## src/rtl/weight_fetch_ctrl_if.sv

```systemverilog
// Weight fetch bus bundle: GLB read port plus the horizontal weight buffer
// load port. The controller uses the master modport, and the GLB/buffer side
// uses the slave modport.
interface weight_fetch_ctrl_if;
  logic        glb_re;
  logic [31:0] glb_addr;
  logic        glb_gnt;
  logic [31:0] glb_rdata;
  logic        change_weight_f;
  logic        ready_w;
  logic        valid_w;
  logic [31:0] weight_in;

  modport master (
    output glb_re, glb_addr, change_weight_f, ready_w, valid_w, weight_in,
    input  glb_gnt, glb_rdata
  );

  modport slave (
    input  glb_re, glb_addr, change_weight_f, ready_w, valid_w, weight_in,
    output glb_gnt, glb_rdata
  );
endinterface

```

## src/rtl/weight_fetch_ctrl.sv

```systemverilog
// Weight fetch controller. Streams one layer's weights from the GLB into the
// horizontal weight buffer. Reset is synchronous and active-high.
// Optional macro WFC_STALL_CNT_EN enables a saturating counter of FETCH cycles
// that had no grant. Without this macro, stall_cnt_o reads 0.
//
// state   | meaning
// --------+------------------------------------------------------------
// S_IDLE  | waiting for start; latches the load size and base address
// S_CLEAR | one-cycle change_weight_f pulse to flush the weight buffer
// S_FETCH | issuing GLB reads until the last one is granted
// S_DRAIN | last read data returns as the final valid_w beat
// S_DONE  | one-cycle done pulse, then back to idle
module weight_fetch_ctrl (
  input  logic                       clk,
  input  logic                       reset,
  input  logic                       start_i,
  input  logic [1:0]                 pass_layer_type_i,
  input  logic [5:0]                 row_en_i,
  input  logic [4:0]                 col_in_i,
  input  logic [31:0]                base_addr_i,
  weight_fetch_ctrl_if.master        bus,
  output logic                       busy_o,
  output logic                       done_o,
  output logic [15:0]                stall_cnt_o
);

  typedef enum logic [2:0] {
    S_IDLE,
    S_CLEAR,
    S_FETCH,
    S_DRAIN,
    S_DONE
  } state_t;

  localparam logic [1:0] LT_PW = 2'd0;
  localparam logic [1:0] LT_DW = 2'd1;

  state_t      state_q, state_d;
  logic [8:0]  words_q, words_d;   // reads still to be granted (down-counter)
  logic [31:0] addr_q, addr_d;     // address of the next read to issue
  logic        beat_q, beat_d;     // a read was granted last cycle
  logic [8:0]  words_per_row;
  logic [8:0]  total_words;

  // The low two bits of col_in do not affect the words-per-row count
  logic unused_col_bits;
  assign unused_col_bits = ^col_in_i[1:0];

  // Load size from the live inputs; it is captured only when start is accepted
  always_comb begin
    words_per_row = {6'd0, col_in_i[4:2]} + 9'd1;
    total_words   = 9'd0;
    case (pass_layer_type_i)
      LT_PW:   total_words = {3'd0, row_en_i} * words_per_row;
      LT_DW:   total_words = {3'd0, row_en_i};
      default: total_words = 9'd0;
    endcase
  end

  // State and datapath registers
  always_ff @(posedge clk) begin
    if (reset) begin
      state_q <= S_IDLE;
      words_q <= 9'd0;
      addr_q  <= 32'd0;
      beat_q  <= 1'b0;
    end else begin
      state_q <= state_d;
      words_q <= words_d;
      addr_q  <= addr_d;
      beat_q  <= beat_d;
    end
  end

  // Next state, counters and bus outputs
  always_comb begin
    state_d             = state_q;
    words_d             = words_q;
    addr_d              = addr_q;
    beat_d              = 1'b0;
    bus.glb_re          = 1'b0;
    bus.glb_addr        = 32'd0;
    bus.change_weight_f = 1'b0;
    bus.ready_w         = 1'b0;
    busy_o              = 1'b1;
    done_o              = 1'b0;
    case (state_q)
      S_IDLE: begin
        busy_o = 1'b0;
        if (start_i) begin
          words_d = total_words;
          addr_d  = base_addr_i;
          state_d = S_CLEAR;
        end
      end
      S_CLEAR: begin
        bus.change_weight_f = 1'b1;
        state_d = (words_q == 9'd0) ? S_DONE : S_FETCH;
      end
      S_FETCH: begin
        bus.ready_w  = 1'b1;
        bus.glb_re   = 1'b1;
        bus.glb_addr = addr_q;
        if (bus.glb_gnt) begin
          beat_d  = 1'b1;
          addr_d  = addr_q + 32'd4;
          words_d = words_q - 9'd1;
          if (words_q == 9'd1) state_d = S_DRAIN;
        end
      end
      S_DRAIN: begin
        bus.ready_w = 1'b1;
        state_d     = S_DONE;
      end
      S_DONE: begin
        done_o  = 1'b1;
        state_d = S_IDLE;
      end
      default: state_d = S_IDLE;
    endcase
  end

  // GLB data is valid the cycle after the grant, so it is forwarded directly
  assign bus.valid_w   = beat_q;
  assign bus.weight_in = beat_q ? bus.glb_rdata : 32'd0;

`ifdef WFC_STALL_CNT_EN
  logic [15:0] stall_q;

  // Count ungranted FETCH cycles, restarting at each accepted start
  always_ff @(posedge clk) begin
    if (reset) begin
      stall_q <= 16'd0;
    end else if ((state_q == S_IDLE) && start_i) begin
      stall_q <= 16'd0;
    end else if ((state_q == S_FETCH) && !bus.glb_gnt && (stall_q != 16'hFFFF)) begin
      stall_q <= stall_q + 16'd1;
    end
  end

  assign stall_cnt_o = stall_q;
`else
  assign stall_cnt_o = 16'd0;
`endif

endmodule
```

## src/flat_wrapper.sv

```systemverilog
// flat-port wrapper written by rule: the top's interface ports become plain ports
module weight_fetch_ctrl_flat 
  (clk, reset, start_i, pass_layer_type_i, row_en_i, col_in_i, base_addr_i, busy_o, done_o, stall_cnt_o, bus_glb_re, bus_glb_addr, bus_change_weight_f, bus_ready_w, bus_valid_w, bus_weight_in, bus_glb_gnt, bus_glb_rdata);
  weight_fetch_ctrl_if bus_i ();
  input  logic clk;
  input  logic reset;
  input  logic start_i;
  input  logic [1:0] pass_layer_type_i;
  input  logic [5:0] row_en_i;
  input  logic [4:0] col_in_i;
  input  logic [31:0] base_addr_i;
  output logic busy_o;
  output logic done_o;
  output logic [15:0] stall_cnt_o;
  output wire logic [$bits(bus_i.glb_re)-1:0] bus_glb_re;
  output wire logic [$bits(bus_i.glb_addr)-1:0] bus_glb_addr;
  output wire logic [$bits(bus_i.change_weight_f)-1:0] bus_change_weight_f;
  output wire logic [$bits(bus_i.ready_w)-1:0] bus_ready_w;
  output wire logic [$bits(bus_i.valid_w)-1:0] bus_valid_w;
  output wire logic [$bits(bus_i.weight_in)-1:0] bus_weight_in;
  input wire logic [$bits(bus_i.glb_gnt)-1:0] bus_glb_gnt;
  input wire logic [$bits(bus_i.glb_rdata)-1:0] bus_glb_rdata;
  assign bus_glb_re = bus_i.glb_re;
  assign bus_glb_addr = bus_i.glb_addr;
  assign bus_change_weight_f = bus_i.change_weight_f;
  assign bus_ready_w = bus_i.ready_w;
  assign bus_valid_w = bus_i.valid_w;
  assign bus_weight_in = bus_i.weight_in;
  assign bus_i.glb_gnt = bus_glb_gnt;
  assign bus_i.glb_rdata = bus_glb_rdata;
  weight_fetch_ctrl u_core (.clk(clk), .reset(reset), .start_i(start_i), .pass_layer_type_i(pass_layer_type_i), .row_en_i(row_en_i), .col_in_i(col_in_i), .base_addr_i(base_addr_i), .bus(bus_i), .busy_o(busy_o), .done_o(done_o), .stall_cnt_o(stall_cnt_o));
endmodule
```

## config.mk

```make
export PLATFORM = ihp-sg13g2
export DESIGN_NAME = weight_fetch_ctrl_flat
export DESIGN_NICKNAME = d
export VERILOG_FILES = /design/src/rtl/weight_fetch_ctrl_if.sv /design/src/rtl/weight_fetch_ctrl.sv /design/src/flat_wrapper.sv
export SDC_FILE = /design/constraint.sdc
export NUM_CORES = 1
export LEC_CHECK = 0
export BUFFER_PORTS_ARGS = -buffer_cell sg13g2_buf_2
export CAP_MARGIN = 20
export CORE_UTILIZATION = 53
export DETAILED_ROUTE_END_ITERATION = 6
export HOLD_SLACK_MARGIN = 0.03
export PLACE_DENSITY_LB_ADDON = 0.05
export SLEW_MARGIN = 15
export SYNTH_ARGS = -nofsm -noshare
export SYNTH_HDL_FRONTEND = slang
export SYNTH_SLANG_ARGS = --single-unit
```

## constraint.sdc

```tcl
create_clock -name clk -period 1.8 [get_ports clk]
set_input_delay 0.09 -clock clk [delete_from_list [all_inputs] [get_ports clk]]
set_output_delay 0.09 -clock clk [all_outputs]
set_load 0.01 [all_outputs]
```

==> results.yml <==
run_status:
  status: "completed"
logic_synthesis:
  synth.ff_latch_count: 45
  yosys.area.top_type: "dfrbpq_1"
  yosysUniqueCellTypes: 34
  synth-seq-area-share_pct: 28.65
  syn_inst: 642
  yosysTopAreaCellShare_pct: 28.65
  synth_area_per_cell_um2: 11.99
  synthTopCellsByArea: "dfrbpq_1 (29%), and2_1 (9.0%), o21ai_1 (8.6%), nor2_1 (6.2%), buf_1 (5.3%)"
  yosysWarnings: 1
  syn_area_mm2: 0.007695
cts:
  cts_made_buffers: 9
  clkLatencyLatePin_ns: 0.23
  cts_buffer_depth: 2
  root_buffer: "buf_4"
  cts_tree: "done"
  htreeDepth: 3
  clkSinkCount: 45
  path_clk_slew_ns: 0.04
worst_hold_path:
  whs_path_depth: 3
  hold_class: "primary input to flop"
  hp-start: "bus_glb_gnt"
placed_design:
  dp_hpwl_um: 15750
  port_buffers: 148
  gp_congestion: 0.6243
  place_ws_ns: 0.1322
  dpl-instance-area_mm2: 0.009373
  dp.cells: 847
finish:
  layout.nets: 943
  final_cell_mix: "buf_2 (158), and2_1 (76), o21ai_1 (73)"
  final_common_cell: "buf_2"
  syn_to_final_growth_pct: 24.88
  multiInputGateArea_mm2: 0.004696
  fin_area_mm2: 0.009609
  drive_gt1_share_pct: 20.28
  num_antenna_cells: 0
  fillers: 781
  final_cells: 863
  regArea_mm2: 0.002205
  final_core_util_pct: 68.34
critical_path:
  crit_fanout: 6
  worstSetupEndpointType: "flop"
  required_ns: 1.89
  reg2reg_depth: 8
  r2r-start: "u_core.addr_q[12]"
  reg2reg_to: "u_core.addr_q[31]"
  worstPathArrival_ns: 1.81
  critPathKind: "flop to flop"
  start_kind: "flop"
  crit_start: "u_core.addr_q[12]"
  regToRegSetupSlack_ns: 0.08
  crit_path_end: "u_core.addr_q[31]"
timing:
  fmax_mhz: 582.1
  finClkSkew_ns: 0.004435
  tns_ns: 0
  whs_ns: 0.05204
  hold_viol_final: 0
  slew_viol_final: 0
  setup_violations: 0
  setup_ws_ns: 0.08212
  finalCritPeriodShare_pct: 95.44
  tightest_slew_ns: 0.3440
  layout_min_cycle_time_ns: 1.718
  slew_headroom_pct: 86.28
  drv_fanout: 0
power:
  switching_power_mw: 0.7568
  p_int_mw: 2.013
  seqPwrFrac_pct: 57.0
  power-per-cell-area_mw_per_mm2: 288.3
  comb_power_share_pct: 28.1
  leakagePower_nw: 320.6
  p_sw_share_pct: 27.32
  irDropWorstVdd_v: 0.007248
  power.total_mw: 2.770
  p_clk_share_pct: 14.9
floorplan:
  tapCellCount: 0
  die_y_um: 155.5
  start_util_pct: 54.72
  die-area_mm2: 0.02418
  row_count: 31
  ioPinCount: 167
  coreArea_mm2: 0.01406
  die_w_um: 155.5
detailed_routing:
  drc: 0
  drt_iter0_drc: 350
  drt-total-wl_um: 18950
  final_antenna_net_count: 0
  first_pass_iters: 5
  via_per_inst: 5.849
  avgRoutedWirePerCell_um: 21.95
  vias: 5048
global_routing:
  antenna_found_initial: 0
  grt_first_pass_wirelength_um: 29560
  grt_pass1_vias: 4785
  grt_max_degree: 9
  overflow: 0
  track_usage_pct: 10.32
run:
  cap_violations: 0
[state kept, by name (all words and copies together) (netlist names)]
name and flops:
u_core.addr_q 32, u_core.bus.valid_w 1, u_core.state_q 3, u_core.words_q 9
[kinds of logic (layout without fill, tap and decap cells)]
logic type | count (synthesis) | after routing | share of synthesized area [%]
and+or+nand+nor | 293 | 293 | 33.28
AOI/OAI and AO/OA | 179 | 179 | 23.71
buffers and inverters | 105 | 267 | 10.40
DFF | 45 | 45 | 28.65
xor gates and xnor gates | 10 | 10 | 1.887
muxes | 8 | 8 | 1.887
other | 2 | 61 | 0.1887
[cell usage after synthesis, drive strengths merged]
master / instances
and2: 77
mux2: 8
or2: 6
nor2b: 17
or3: 2
xnor2: 7
inv: 31
xor2: 3
a21oi: 43
nand4: 11
a22oi: 33
dfrbpq: 45
nand2b: 12
nand3: 17
nor4: 3
a21o: 12
buf: 74
o21ai: 73
and3: 7
a221oi: 18
nand2: 45
nand3b: 3
tielo: 1
nor3: 23
and4: 4
tiehi: 1
nor2: 66
[layout make-up]
class	count	area share, %
Sequential cell	45	22.94
Inverter	31	1.775
Timing Repair Buffer	224	20.28
Clock buffer	9	1.360
Tie cell	61	4.607
Clock inverter	3	0.1699
Multi-Input combinational cell	490	48.87
[worst max-delay path, cell delays in order, from the launching register on]
cell,delay [ns]
dfrbpq_1,0.25
nand4_1,0.23
nor3_2,0.14
and4_1,0.19
and4_2,0.24
and2_2,0.13
nand4_1,0.13
xor2_1,0.13
a221oi_1,0.13
[power groups by stage]
stage | sequential [mW] | clock (mW) | combinational, mW
after global placement | 1.59 | 0 | 0.739
after global routing | 1.59 | 0.467 | 0.871
after CTS | 1.58 | 0.426 | 0.769
final | 1.58 | 0.413 | 0.779
after floorplan | 1.57 | 0 | 0.553
after detailed placement | 1.59 | 0 | 0.759
[per-layer routing]
| layer | part of all wire (%) | global-route usage (%) | wire (um) |
|---|---|---|---|
| Metal2 | 57 | 28.82 | 10760 |
| Metal3 | 38 | 13.97 | 7292 |
| Metal4 | 4.7 | 0.2649 | 891 |
| Metal5 | 0 | 0 | 0 |
[how the worst min path moves through the flow]
stage,to,slack [ns]
6_report,u_core.bus.valid_w,0.05
5_1_grt,u_core.bus.valid_w,0.04
4_1_cts,u_core.bus.valid_w,0.04
3_5_place_dp,u_core.addr_q[1],0.27
3_3_place_gp,u_core.addr_q[1],0.26
2_1_floorplan,u_core.bus.valid_w,0.19
[what timing repair did]
item,in CTS,in global routing
hold buffers,4,0
setup endpoints to repair,0,15
setup buffers,0,0
gates resized for setup,0,6
hold endpoints to repair,4,0
(Power assumes the default switching activity.)
